## src/rtl/display_frame_ctrl_pkg.sv

```systemverilog
// display_frame_ctrl_pkg: shared game/display widths, state codes and snapshot type for the frame controller.
package display_frame_ctrl_pkg;
  localparam int BOARD_SIZE = 200;
  localparam int BRICK_LEN = 3;
  localparam int BRICK_POS_LEN = 8;
  localparam int STATE_LEN = 2;
  localparam int BLANK_FRAMES_DEFAULT = 2;
  localparam logic [STATE_LEN-1:0] START = 2'd1;
  localparam logic [STATE_LEN-1:0] PLAYING = 2'd2;
  localparam logic [STATE_LEN-1:0] GAME_OVER = 2'd3;
  localparam logic [0:0] S_SHOW = 1'b0;
  localparam logic [0:0] S_BLANK = 1'b1;
  typedef struct packed {
    logic [BOARD_SIZE-1:0] board;
    logic [BRICK_LEN-1:0] brick_type;
    logic [BRICK_POS_LEN-1:0] brick_pos;
    logic [BRICK_POS_LEN-1:0] shadow_pos;
    logic [STATE_LEN-1:0] state;
  } snapshot_t;
  localparam snapshot_t RESET_SNAP = '{board: '0, brick_type: '0, brick_pos: '0, shadow_pos: '0, state: START};
  function automatic logic needs_blank(snapshot_t nxt, logic [STATE_LEN-1:0] cur, int frames);
    return (frames > 0) && (nxt.state != cur);
  endfunction
endpackage

```

## src/rtl/display_frame_ctrl_vsync_edge_det.sv

```systemverilog
// vsync_edge_det: two-flop vsync synchronizer with a registered falling-edge pulse (fe).
module vsync_edge_det (
  input  logic clk,
  input  logic rst,
  input  logic vsync,
  output logic fe
);
  logic [1:0] sync;
  logic prev;
  // Flops reset high (vsync idle level) so leaving reset never fakes a frame edge.
  always_ff @(posedge clk or negedge rst)
    if (!rst) begin
      sync <= 2'b11;
      prev <= 1'b1;
      fe <= 1'b0;
    end else begin
      sync <= {sync[0], vsync};
      prev <= sync[1];
      fe <= prev & ~sync[1];
    end
endmodule

```

## src/rtl/display_frame_ctrl.sv

```systemverilog
// display_frame_ctrl: buffers one game snapshot and commits it at vertical blanking, with state-change blanking and frame timing.
module display_frame_ctrl
  import display_frame_ctrl_pkg::*;
#(
  parameter int BLANK_FRAMES = BLANK_FRAMES_DEFAULT,
  parameter int FRAME_CNT_W = 16
) (
  input  logic clk,
  input  logic rst,
  input  logic vsync,
  input  logic upd_req,
  input  logic [BOARD_SIZE-1:0] upd_board,
  input  logic [BRICK_LEN-1:0] upd_brick_type,
  input  logic [BRICK_POS_LEN-1:0] upd_brick_pos,
  input  logic [BRICK_POS_LEN-1:0] upd_shadow_pos,
  input  logic [STATE_LEN-1:0] upd_state,
  output logic upd_ack,
  output logic [BOARD_SIZE-1:0] disp_board,
  output logic [BRICK_LEN-1:0] disp_brick_type,
  output logic [BRICK_POS_LEN-1:0] disp_brick_pos,
  output logic [BRICK_POS_LEN-1:0] disp_shadow_pos,
  output logic [STATE_LEN-1:0] disp_state,
  output logic blank,
  output logic frame_tick,
  output logic [FRAME_CNT_W-1:0] frame_cnt
);
  localparam int CNT_W = $clog2(BLANK_FRAMES + 2);
  logic fe;
  logic capture;
  logic commit;
  logic pend_full;
  logic [0:0] fsm;
  logic [CNT_W-1:0] blank_cnt;
  snapshot_t snap_in;
  snapshot_t pend;
  snapshot_t disp;

  vsync_edge_det u_edge (.clk(clk), .rst(rst), .vsync(vsync), .fe(fe));

  assign snap_in = {upd_board, upd_brick_type, upd_brick_pos, upd_shadow_pos, upd_state};
  // Capture is held off on the frame edge so a commit and a new capture never collide.
  assign capture = upd_req & ~pend_full & ~fe;
  assign commit = fe & pend_full;

  always_ff @(posedge clk or negedge rst)
    if (!rst) begin
      pend <= '0;
      pend_full <= 1'b0;
      disp <= RESET_SNAP;
      upd_ack <= 1'b0;
      frame_tick <= 1'b0;
      frame_cnt <= '0;
      fsm <= S_SHOW;
      blank_cnt <= '0;
    end else begin
      upd_ack <= capture;
      frame_tick <= fe;
      if (fe) frame_cnt <= frame_cnt + 1'b1;
      if (capture) begin
        pend <= snap_in;
        pend_full <= 1'b1;
      end else if (commit) pend_full <= 1'b0;
      if (commit) disp <= pend;
      if (commit && needs_blank(pend, disp.state, BLANK_FRAMES)) begin
        fsm <= S_BLANK;
        blank_cnt <= CNT_W'(BLANK_FRAMES);
      end else if (fe && fsm == S_BLANK) begin
        blank_cnt <= blank_cnt - 1'b1;
        if (blank_cnt == CNT_W'(1)) fsm <= S_SHOW;
      end
    end

  assign disp_board = disp.board;
  assign disp_brick_type = disp.brick_type;
  assign disp_brick_pos = disp.brick_pos;
  assign disp_shadow_pos = disp.shadow_pos;
  assign disp_state = disp.state;
  assign blank = (fsm == S_BLANK);
endmodule
```

## config.mk

```make
export PLATFORM = asap7
export DESIGN_NAME = display_frame_ctrl
export DESIGN_NICKNAME = d
export VERILOG_FILES = /design/src/rtl/display_frame_ctrl_pkg.sv /design/src/rtl/display_frame_ctrl_vsync_edge_det.sv /design/src/rtl/display_frame_ctrl.sv
export SDC_FILE = /design/constraint.sdc
export NUM_CORES = 1
export LEC_CHECK = 0
export ABC_AREA = 1
export BUFFER_PORTS_ARGS = -buffer_cell BUFx2_ASAP7_75t_R
export CORE_ASPECT_RATIO = 0.5
export CORE_MARGIN = 1
export CORE_UTILIZATION = 60
export CORNER = WC
export DETAILED_ROUTE_END_ITERATION = 6
export PLACE_DENSITY_LB_ADDON = 0.1
export SLEW_MARGIN = 10
export SYNTH_ARGS = -nofsm -noshare
export SYNTH_HDL_FRONTEND = slang
export SYNTH_SLANG_ARGS = --single-unit
export TNS_END_PERCENT = 10
```

## constraint.sdc

```tcl
# times in ps, capacitances in fF
create_clock -name clk -period 700 [get_ports clk]
set_input_delay 140 -clock clk [delete_from_list [all_inputs] [get_ports clk]]
set_output_delay 140 -clock clk [all_outputs]
set_load 0.5 [all_outputs]
```

After elaboration in Yosys (flattened, before gate mapping)
Index checks and enable logic that the tools add are counted.
Operators by class
  $add $sub $neg: 2
  eq/ne operators: 2
  mux-type cells: 7
  bitwise logic cells: 7
  reduce and logical (&&, ||, !) cells: 6
Operator list (number)
  $add 16x1->16 const B: 1
  $reduce_bool 2->1: 3
  $mux 1: 5
  $and 1x1->1: 4
  $mux 2: 2
  $not 1->1: 3
  $eq 2x1->1 const B: 1
  $logic_and 1x1->1: 2
  $ne 2x2->1: 1
  $reduce_and 2->1: 1
  $sub 2x1->2 const B: 1
Storage, ports and cells
  register bits after elaboration: 468
  bits of input ports: 225
  output and inout bits: 240
  logic and storage cells: 43

Depth between registers and ports, before layout
Gate-level depths: netlist of run 1.
  depth in word-level cells: 4
  gate-level depth with buffers: 8
  mapped depth without buffers: 6

By module
Synthesis of run 1 repeated with hierarchy kept, for this count alone.
Second synthesis, totals
  cells, all modules: 1778
  area, all modules: 293.248 sq um
Modules (own cells, without submodules)
  display_frame_ctrl: times used 1, cells an instance 1769, area each 291.367 sq um, sequential area each 175.893 sq um
  vsync_edge_det: times used 1, cells an instance 9, area each 1.881 sq um, sequential area each 1.516 sq um

Least setup slack after synthesis of run 1
Ideal clock, no wire load.
  path kind: input to register
  start: in upd_req
  end: reg pend[150] in the netlist's numbering
  library setup time: 34.0 ps
  data arrival time: 324.3 ps
  slack: 341.7 ps
  stages on the path: 5
  buffers on the path: 3
  cells stage by stage: AND3x4 > BUFx6f > BUFx6f > BUFx2 > AO21x2
On the way
  longest elaborated chain between the ends: 2
RTL lines
  start, declared: line display_frame_ctrl.sv:11  | input logic upd_req,
  $and 1x1->1 (2 in series): line display_frame_ctrl.sv:42  | assign capture = upd_req & ~pend_full & ~fe;
  end signal, assigned: line display_frame_ctrl.sv:60  | pend <= snap_in;
  end, declared: line display_frame_ctrl.sv:35  | snapshot_t pend;
No other way between the ends.
A chain may end at the register's enable or synchronous reset.

Worst setup path in the final report of run 1
  start: reg u_edge.fe
  end: reg disp (netlist bit disp_board[106])
On the way
  longest elaborated chain between the ends: 1
RTL lines
  start, declared: line display_frame_ctrl_vsync_edge_det.sv:6  | output logic fe
  start signal, assigned: line display_frame_ctrl_vsync_edge_det.sv:19  | fe <= prev & ~sync[1];
  $and 1x1->1: line display_frame_ctrl.sv:43  | assign commit = fe & pend_full;
  end signal, assigned: line display_frame_ctrl.sv:63  | if (commit) disp <= pend;
  end, declared: line display_frame_ctrl.sv:36  | snapshot_t disp;
No other way between the ends.

==> results of run 1 <==
-- timing repair --
action                     4_1_cts  5_1_grt
gates resized for setup          0        0
hold buffers                     0        2
setup endpoints to repair        0        0
setup buffers                    0        0
hold endpoints to repair         0       12
-- power by group --
part / internal [mW] / total [mW] / switching (mW)
sequential: 0.976 / 1.14 / 0.167
combinational: 0.423 / 0.795 / 0.370
clock: 0.204 / 0.412 / 0.208
-- Yosys cell counts --
cell         number  area (µm²)
OA21x2            2      0.2041
NOR2x1          470       41.12
AO21x1          424       37.09
OR3x1             2      0.1750
BUFx2            26       1.895
AND2x2            5      0.4374
NAND3x1           2      0.3208
AOI21x1           9       1.050
INVx1           251       10.98
NAND2x1          10      0.8748
AO21x2           21       2.143
AND3x1            3      0.2624
BUFx3            45       3.937
XOR2x2            9       1.443
BUFx6f           15       2.187
TIEHIx1           1     0.04374
DFFASRHQNx1     468       177.4
BUFx4f            1      0.1166
NOR3x1            3      0.4811
BUFx12f          12       3.149
AND3x4            1      0.2041
-- logic make-up (layout without fill, tap and decap cells) --
family / count (synthesis) / count (layout) / share of synthesized area, %
AND/OR/NAND/NOR: 496 / 496 / 15.37
flip-flops: 468 / 468 / 62.14
AO/OA/AOI/OAI: 456 / 456 / 14.18
buffers and inverters: 350 / 804 / 7.798
XOR/XNOR: 9 / 9 / 0.5055
other: 1 / 468 / 0.01532
-- per-layer routing --
metal  share of wire [%]  up-vias  wire, µm
M1                     -     6811         -
M2                    30     9917      1697
M3                    52     1264      2909
M4                   9.4      426       525
M5                   7.9        4       440
M6                     0        2         0
M7                     0        -         0
-- critical path, delay by kind of cell, from the launching register on --
kind                   cells  cell delay (ps)
buffers and inverters      2              207
AND/OR/NAND/NOR            2              102
AO/OA/AOI/OAI              1               39
flip-flops                 1              149
-- sequential cells by signal, summed over array words and instances (netlist names), 2 cells and up --
signal and count:
pend 221, disp_state 2, disp_board 200, frame_cnt 16, disp_shadow_pos 8, u_edge.sync 2
disp_brick_type 3, blank_cnt 2, disp_brick_pos 8
-- how the worst max path moves through the flow --
stage / start / end / slack [ps] / cells after the start
final: u_edge.fe / disp_board[106] / 155 / 5
after global routing: u_edge.fe / disp_board[99] / 135 / 5
after CTS: u_edge.fe / disp_board[100] / 171 / 5
after detailed placement: u_edge.fe / disp_board[100] / 178 / 5
after global placement: u_edge.fe / disp_board[105] / 191 / 4
after floorplan: upd_req / pend[150] / 342 / 5
-- final cells by class --
class                   count  area [µm²]  area share (%)
clock buffers              31       8.354           2.405
clock inverters            11       1.035          0.2980
inverters                 251       11.02           3.174
multi-input cells         961       85.80           24.70
flip-flops and latches    468       177.4           51.08
well taps                 141       4.112           1.184
tie cells                 468       20.47           5.894
repair buffers            511       39.12           11.26
-- cell usage in the layout, fill, tap and decap left out, types with 3 or more instances in the layout --
cell type,synthesis,layout
AND3x1,3,3
AO21x1,424,424
BUFx6f,15,13
AND2x2,5,5
BUFx8,0,7
NOR2x1,470,470
BUFx10,0,4
AO21x2,21,21
INVx3,0,4
TIEHIx1,1,468
XOR2x2,9,9
BUFx2,26,480
INVx4,0,4
INVx1,251,250
AOI21x1,9,9
NOR3x1,3,3
DFFASRHQNx1,468,468
NAND2x1,10,10
BUFx16f,0,20
BUFx3,45,10
BUFx5,0,7
==> impl_metrics.yaml, run 1 <==
run_status:
  status: "complete, no violations"
global_routing:
  use_m2_pct: 24.06
  grt_max_degree: 85
  globalRouteTotalUtil_pct: 11.62
  use_m4_pct: 2.599
  grt_first_pass_wirelength_um: 8686
  grt-ovfl-total: 0
  grt-busiest-layer: "M3"
  grt_pass1_vias: 17280
  grtUsagem3_pct: 25.55
cts:
  clockBufferDepth: 3
  cts_root_buffer: "BUFx8"
  htree_levels: 1
  clk_pin_slew_ps: 26
  clk_latency_ps: 137
  cts_tree: "done"
  cts_made_buffers: 23
  cts.sinks: 468
critical_path:
  ff2ff_setup_slack_ps: 155
  r2r_start: "u_edge.fe"
  critPathMaxStageDelay_ps: 149
  path_cells: "NOR2x1 > INVx4 > BUFx5 > NOR2x1 > AO21x1"
  r2r_cells: 5
  critPathMaxFanout: 62
  crit_path_end_kind: "flop"
  cp_data_required_time_ps: 818
  path_class: "reg -> reg"
  worst_r2r_endpoint: "disp_board[106]"
  critPathLaunchType: "flop"
  worstPathArrival_ps: 663
  cp_common_cell: "NOR2x1"
  cp_slowest_cell: "DFFASRHQNx1"
timing:
  worst_pin_slew_ps: 250.9
  rsz0062_at_grt: "false"
  fmax_mhz: 1836
  setup_ws_ps: 155.4
  clock_skew_ps: 15.23
  hold_ws_ps: 25.67
  finalHoldViolCount: 0
  slew_violations: 0
  period_share_pct: 77.80
  setup_viol: 0
  relSlewSlack_pct: 21.59
  fin_crit_ps: 544.6
  fin_tns_setup_ps: 0
floorplanning:
  dieArea_um2: 572.4
  start_util_pct: 61.35
  ios: 465
  core.rowCount: 56
  core-area_um2: 465.4
  die_w_um: 32.85
  die_h_um: 17.43
drt:
  viasPerCell: 6.483
  drtIter0Drc: 597
  dr.pass1.iters: 4
  drtAntennaViolNets: 0
  drc_errors: 0
  wirelength_um: 5574
  wl_per_cell_um: 1.961
  vias: 18420
synthesis:
  synth-seq-cells: 468
  syn_avg_cell_area_um2: 0.1604
  synth_area_um2: 285.5
  synth_warnings: 1
  yosysSeqAreaShare_pct: 62.14
  synth_cell_types: 21
  synth_cells: 1780
placement:
  place_congestion: 0.5850
  place_area_um2: 337.4
  hpwl_um: 4141
  place_ws_ps: 177.8
  dp_cells: 2797
  port_buffers: 464
finish:
  drive_above_1_share_pct: 21.92
  syn_to_final_growth_pct: 21.65
  antennaDiodeCount: 0
  final_nets: 2909
  stdcell_area_um2: 347.3
  fillers: 2446
  instances_no_fill: 2842
  fin_util_pct: 74.63
job:
  drv_cap: 0
min_path:
  worstHoldPathType: "in -> async"
pwr:
  leakagePower_nw: 3045
  power_mw: 2.351
  power_density_nw_per_um2: 6770
  vdd_drop_max_uv: 2827
Note: power is estimated with default switching activity, not from simulation.
==> run 2: changes to the inputs <==
--- a/config.mk
+++ b/config.mk
@@ -9,7 +9,7 @@
 export BUFFER_PORTS_ARGS = -buffer_cell BUFx2_ASAP7_75t_R
 export CORE_ASPECT_RATIO = 0.5
 export CORE_MARGIN = 1
-export CORE_UTILIZATION = 60
+export CORE_UTILIZATION = 56
 export CORNER = WC
 export DETAILED_ROUTE_END_ITERATION = 6
 export PLACE_DENSITY_LB_ADDON = 0.1
==> constraint.sdc (replaced) <==
# times in ps, capacitances in fF
create_clock -name clk -period 550 [get_ports clk]
set_input_delay 110 -clock clk [delete_from_list [all_inputs] [get_ports clk]]
set_output_delay 110 -clock clk [all_outputs]
set_load 0.5 [all_outputs]
==> run 2 against run 1 <==
Power is 28% higher. First-iteration DRC count shrank 19%. Routed wire length rose by 3.3%. Non-clock buffer count rose by 145. Utilization decreased by 2.9 points. Worst setup slack worse by 82 ps. Global-route usage down 0.52 points. Critical path depth is the same. Hold slack worse by 19 ps. Final cell count grew 5.2%. Clock power rose by 27%.
==> impl_metrics.yaml, run 2 (synthesis gave the netlist of run 1 again) <==
run_status:
  status: "complete, no violations"
timing:
  setup_viol: 0
  fmax_mhz: 2097
  finalHoldViolCount: 0
  fin_crit_ps: 476.8
  period_share_pct: 86.69
  fin_tns_setup_ps: 0
  hold_ws_ps: 6.485
  slew_violations: 0
  worst_pin_slew_ps: 201.6
  rsz0062_at_grt: "false"
  clock_skew_ps: 12.98
  relSlewSlack_pct: 36.99
  setup_ws_ps: 73.18
critical_path:
  crit_path_end_kind: "flop"
  critPathMaxFanout: 68
  path_class: "reg -> reg"
  critPathLaunchType: "flop"
  cp_data_required_time_ps: 667
  r2r_cells: 5
  worstPathArrival_ps: 594
  r2r_start: "u_edge.fe"
  ff2ff_setup_slack_ps: 73
  worst_r2r_endpoint: "disp_board[106]"
floorplanning:
  dieArea_um2: 609.6
  core-area_um2: 498.9
  die_w_um: 33.93
  core.rowCount: 58
  die_h_um: 17.97
  start_util_pct: 57.23
  ios: 465
cts:
  clockBufferDepth: 3
  cts_resized: 0
  cts_root_buffer: "BUFx8"
  clk_latency_ps: 133
  cts.sinks: 468
  cts_setup_buffers: 0
  cts_made_buffers: 23
  cts_tree: "done"
  clk_pin_slew_ps: 29
  cts.hold.buffers_added: 65
  htree_levels: 1
finish:
  syn_to_final_growth_pct: 25.37
  final_nets: 3054
  fin_util_pct: 71.74
  antennaDiodeCount: 0
  largest_reg_flops: 221
  drive_above_1_share_pct: 25.82
  fillers: 2594
  layout.cells.most_common: "BUFx2"
  top_register: "pend"
  final_cell_mix: "BUFx2, NOR2x1, DFFASRHQNx1, TIEHIx1, AO21x1"
  instances_no_fill: 2989
min_path:
  holdPathStages: 2
  min_from: "upd_board[40]"
  min_to: "pend[61]"
  worstHoldPathType: "in -> reg"
job:
  drv_cap: 0
pwr:
  seqPwrFrac_pct: 48.4
  p_sw_mw: 0.9425
  vdd_drop_max_uv: 3911
  swShare_pct: 31.34
  intPower_mw: 2.062
  leakagePower_nw: 3190
  power_frac_clock_pct: 17.4
  power_density_nw_per_um2: 8402
  combPwrFrac_pct: 34.3
drt:
  drtAntennaViolNets: 0
  vias: 19120
  drc_errors: 0
  wl_per_cell_um: 1.926
  dr.pass1.iters: 3
  drtIter0Drc: 481
  viasPerCell: 6.395
  wirelength_um: 5758
placement:
  hpwl_um: 4221
  place_ws_ps: 86.93
  dp_cells: 2823
  place_congestion: 0.5764
  port_buffers: 464
global_routing:
  grt-ovfl-total: 0
  grt_max_degree: 70
  globalRouteTotalUtil_pct: 11.10
  grt_first_pass_wirelength_um: 8899
  grt_pass1_vias: 17790
==> run 2: changes by cell type in the layout (fill, tap and decap cells not counted), sizes merged <==
cell  before  now
INV      262  254
BUF      542  692
==> run 2: worst max-delay path, cell delays in order (launching register included) <==
cell,delay [ps]
DFFASRHQNx1,147
NOR2x1,61
INVx4,51
BUFx6f,80
NOR2x1,42
AO21x1,40
==> run 2: area by class of cell <==
class	count	area (µm²)	area share, %
Clock buffer	36	8.996	2.513
Clock inverter	3	0.2770	0.07739
Sequential cell	468	177.4	49.56
Multi-Input combinational cell	961	85.80	23.97
Timing Repair Buffer	656	49.72	13.89
Inverter	251	11.02	3.079
Tie cell	468	20.47	5.719
Tap cell	146	4.257	1.189
==> run 2: power by group through the flow <==
stage,Combinational [mW],Clock (mW),Sequential (mW)
after floorplan,0.745,0,1.45
after global placement,1.01,0,1.46
after detailed placement,1.02,0,1.47
after CTS,1.03,0.527,1.46
after global routing,1.09,0.549,1.47
final,1.03,0.522,1.45
==> run 2: how the worst max path moves through the flow <==
stage / cells past startpoint / slack (ps) / endpoint / start
after floorplan: 5 / 198 / frame_cnt[8] / frame_cnt[0]
after global placement: 5 / 100 / disp_board[74] / u_edge.fe
after detailed placement: 5 / 87 / disp_board[70] / u_edge.fe
after CTS: 5 / 82 / disp_board[70] / u_edge.fe
after global routing: 5 / 57 / disp_board[106] / u_edge.fe
final: 5 / 73 / disp_board[106] / u_edge.fe
==> run 2: through the flow <==
step,instance area (µm²),power [mW]
final,358.0,3.008
after global routing,358.0,3.113
after CTS,353.4,3.014
after detailed placement,339.4,2.489
after global placement,339.4,2.472
after floorplan,305.9,2.193
==> run 2: routing by layer <==
metal	up-vias	wire length, µm	track usage [%]
M1	7098	-	-
M2	10340	1818	23.47
M3	1254	3033	24.42
M4	425	480	2.217
M5	0	425	4.393
M6	0	0	0
M7	-	0	0
==> run 3: changes to the inputs <==
--- a/config.mk
+++ b/config.mk
@@ -5,7 +5,6 @@
 export SDC_FILE = /design/constraint.sdc
 export NUM_CORES = 1
 export LEC_CHECK = 0
-export ABC_AREA = 1
 export BUFFER_PORTS_ARGS = -buffer_cell BUFx2_ASAP7_75t_R
 export CORE_ASPECT_RATIO = 0.5
 export CORE_MARGIN = 1
@@ -13,8 +12,9 @@
 export CORNER = WC
 export DETAILED_ROUTE_END_ITERATION = 6
 export PLACE_DENSITY_LB_ADDON = 0.1
+export RECOVER_POWER = 50
 export SLEW_MARGIN = 10
 export SYNTH_ARGS = -nofsm -noshare
 export SYNTH_HDL_FRONTEND = slang
 export SYNTH_SLANG_ARGS = --single-unit
-export TNS_END_PERCENT = 10
+export TNS_END_PERCENT = 100
==> run 3 against run 2 <==
The run now ends with slew limit unresolved. Clock power shrank 2%. Sequential share of layout area down 0.44 points. Synthesized area down 0.67%. Routed wire length rose by 1.5%. Worst setup slack got worse by 35 ps. Final area grew 0.90%. Critical path type unchanged. Largest cell class unchanged. Highest routed layer unchanged.
==> impl_metrics.yaml, run 3 <==
drt:
  wirelength_um: 5846
  drc_errors: 0
  wl_per_cell_um: 1.945
  dr.pass1.iters: 4
  drtIter0Drc: 440
  vias: 19220
  viasPerCell: 6.396
  drtAntennaViolNets: 0
synthesis:
  synth.top_cells.by_area: "DFFASRHQNx1, OA21x2, NAND2x1, AO21x1, NOR2x1"
  yosysSeqAreaShare_pct: 62.55
  synth_cell_types: 23
  yosysMostFrequentCell: "DFFASRHQNx1"
  synth-seq-cells: 468
  syn_avg_cell_area_um2: 0.1622
  synth_warnings: 1
  synth_cells: 1748
  synth.top_cell.area_share_pct: 62.55
  synthFlopType: "DFFASRHQNx1"
  synth_area_um2: 283.6
  synthArstFlopShare_pct: 100.0
  synth_top_cell_by_area: "DFFASRHQNx1"
  synthTopCellsByCount: "DFFASRHQNx1, INVx1, OA21x2"
critical_path:
  path_class: "reg -> reg"
  r2r_start: "u_edge.fe"
  worst_r2r_endpoint: "disp_board[73]"
  cp_data_required_time_ps: 646
  critPathMaxFanout: 60
  startpoint: "u_edge.fe"
  crit_path_end_kind: "flop"
  ff2ff_setup_slack_ps: 38
  r2r_cells: 4
  worstPathArrival_ps: 608
  critPathLaunchType: "flop"
min_path:
  min_to: "pend[115]"
  worstHoldPathType: "in -> reg"
  holdPathStages: 2
  min_from: "upd_board[94]"
finish:
  top_register: "pend"
  largest_reg_flops: 221
  layout.cells.most_common: "BUFx2"
  antennaDiodeCount: 0
  syn_to_final_growth_pct: 27.35
  final_nets: 3070
  final_cell_mix: "BUFx2, DFFASRHQNx1, TIEHIx1"
  drive_above_1_share_pct: 34.70
  stdcell_area_um2: 361.2
global_routing:
  grt-ovfl-total: 0
  grt-busiest-layer: "M3"
  grtUsagem3_pct: 24.49
  grt_pass1_vias: 17100
  grt_max_degree: 80
  use_m4_pct: 2.672
  use_m2_pct: 22.89
  globalRouteTotalUtil_pct: 11.15
  grt_first_pass_wirelength_um: 8813
cts:
  clk_pin_slew_ps: 29
  cts_tree: "done"
  cts_made_buffers: 23
  clockBufferDepth: 3
  htree_levels: 1
  cts.sinks: 468
  cts_root_buffer: "BUFx8"
  cts_setup_buffers: 0
  cts_resized: 0
  cts.hold.buffers_added: 33
  clk_latency_ps: 136
floorplanning:
  core-area_um2: 497.2
  die_w_um: 33.83
  ios: 465
  core.rowCount: 58
  dieArea_um2: 605.9
  die_h_um: 17.91
  start_util_pct: 57.04
timing:
  fmax_mhz: 1952
  rsz0062_at_grt: "false"
  fin_tns_setup_ps: 0
  setup_ws_ps: 37.76
  slew_violations: 119
  fin_crit_ps: 512.2
  period_share_pct: 93.13
  clock_skew_ps: 15.73
  finalHoldViolCount: 0
  setup_viol: 0
  worst_pin_slew_ps: 595.8
  relSlewSlack_pct: -86.19
run_status:
  violations: "slew limit"
  status: "finished with violations"
pwr:
  seqPwrFrac_pct: 48.8
  power_density_nw_per_um2: 5943
  power_frac_clock_pct: 23.9
  swShare_pct: 28.79
  intPower_mw: 1.525
  vdd_drop_max_uv: 3064
  p_sw_mw: 0.6181
  combPwrFrac_pct: 27.3
  leakagePower_nw: 3134
placement:
  port_buffers: 464
  hpwl_um: 4288
  place_congestion: 0.5754
  place_area_um2: 339.4
  place_ws_ps: 79.10
job:
  drv_cap: 0
==> run 3: layer usage <==
layer	wire [µm]	vias up
M5	427	0
M3	3140	1166
M6	0	0
M7	0	-
M4	473	428
M1	-	7101
M2	1804	10530
==> run 3: logic make-up after synthesis <==
family                 after synthesis  synth area share, %
AO/OA/AOI/OAI                      450                15.08
XOR/XNOR                            15               0.8637
buffers and inverters              347                7.038
flip-flops                         468                62.55
other                                1              0.01542
AND/OR/NAND/NOR                    467                14.45
==> run 3: worst max-delay path by stage <==
stage | to | slack [ps] | cells after the start
final | disp_board[73] | 38 | 4
after global routing | disp_board[73] | 22 | 4
after CTS | pend[119] | 81 | 6
after detailed placement | pend[144] | 79 | 6
after global placement | pend[100] | 87 | 6
after floorplan | frame_cnt[10] | 157 | 5
==> run 3: power groups by stage <==
stage	clock, mW	sequential [mW]	combinational [mW]
after global routing	0.541	1.06	0.620
final	0.513	1.05	0.587
after detailed placement	0	1.06	0.570
after floorplan	0	1.05	0.374
after global placement	0	1.06	0.563
after CTS	0.517	1.05	0.576
==> run 3: cell type report <==
class,instances,area [µm²]
multi-input cells,932,86.20
tie cells,468,20.47
inverters,248,11.07
clock buffers,33,8.427
clock inverters,6,0.5395
flip-flops and latches,468,177.4
repair buffers,704,52.82
fillers,2540,136.0
well taps,146,4.257
==> run 3: worst max-delay path, cell delays in order, from the launching register on <==
cell	delay (ps)
DFFASRHQNx1	111
BUFx2	57
NOR2x1	78
BUFx5	116
OA21x2	67
==> run 3: per-stage QoR <==
step / hold WS, ps / instances / utilization, % / power, mW
CTS: 0.01175 / 2856 / 70.55 / 2.140
floorplan: 67.16 / 2215 / - / 1.423
detailed placement: 67.74 / 2784 / 68.26 / 1.631
global route: -1.157 / 3005 / 72.64 / 2.217
global placement: 67.37 / 2784 / 68.26 / 1.622
finish: 7.366 / 3005 / 72.64 / 2.147
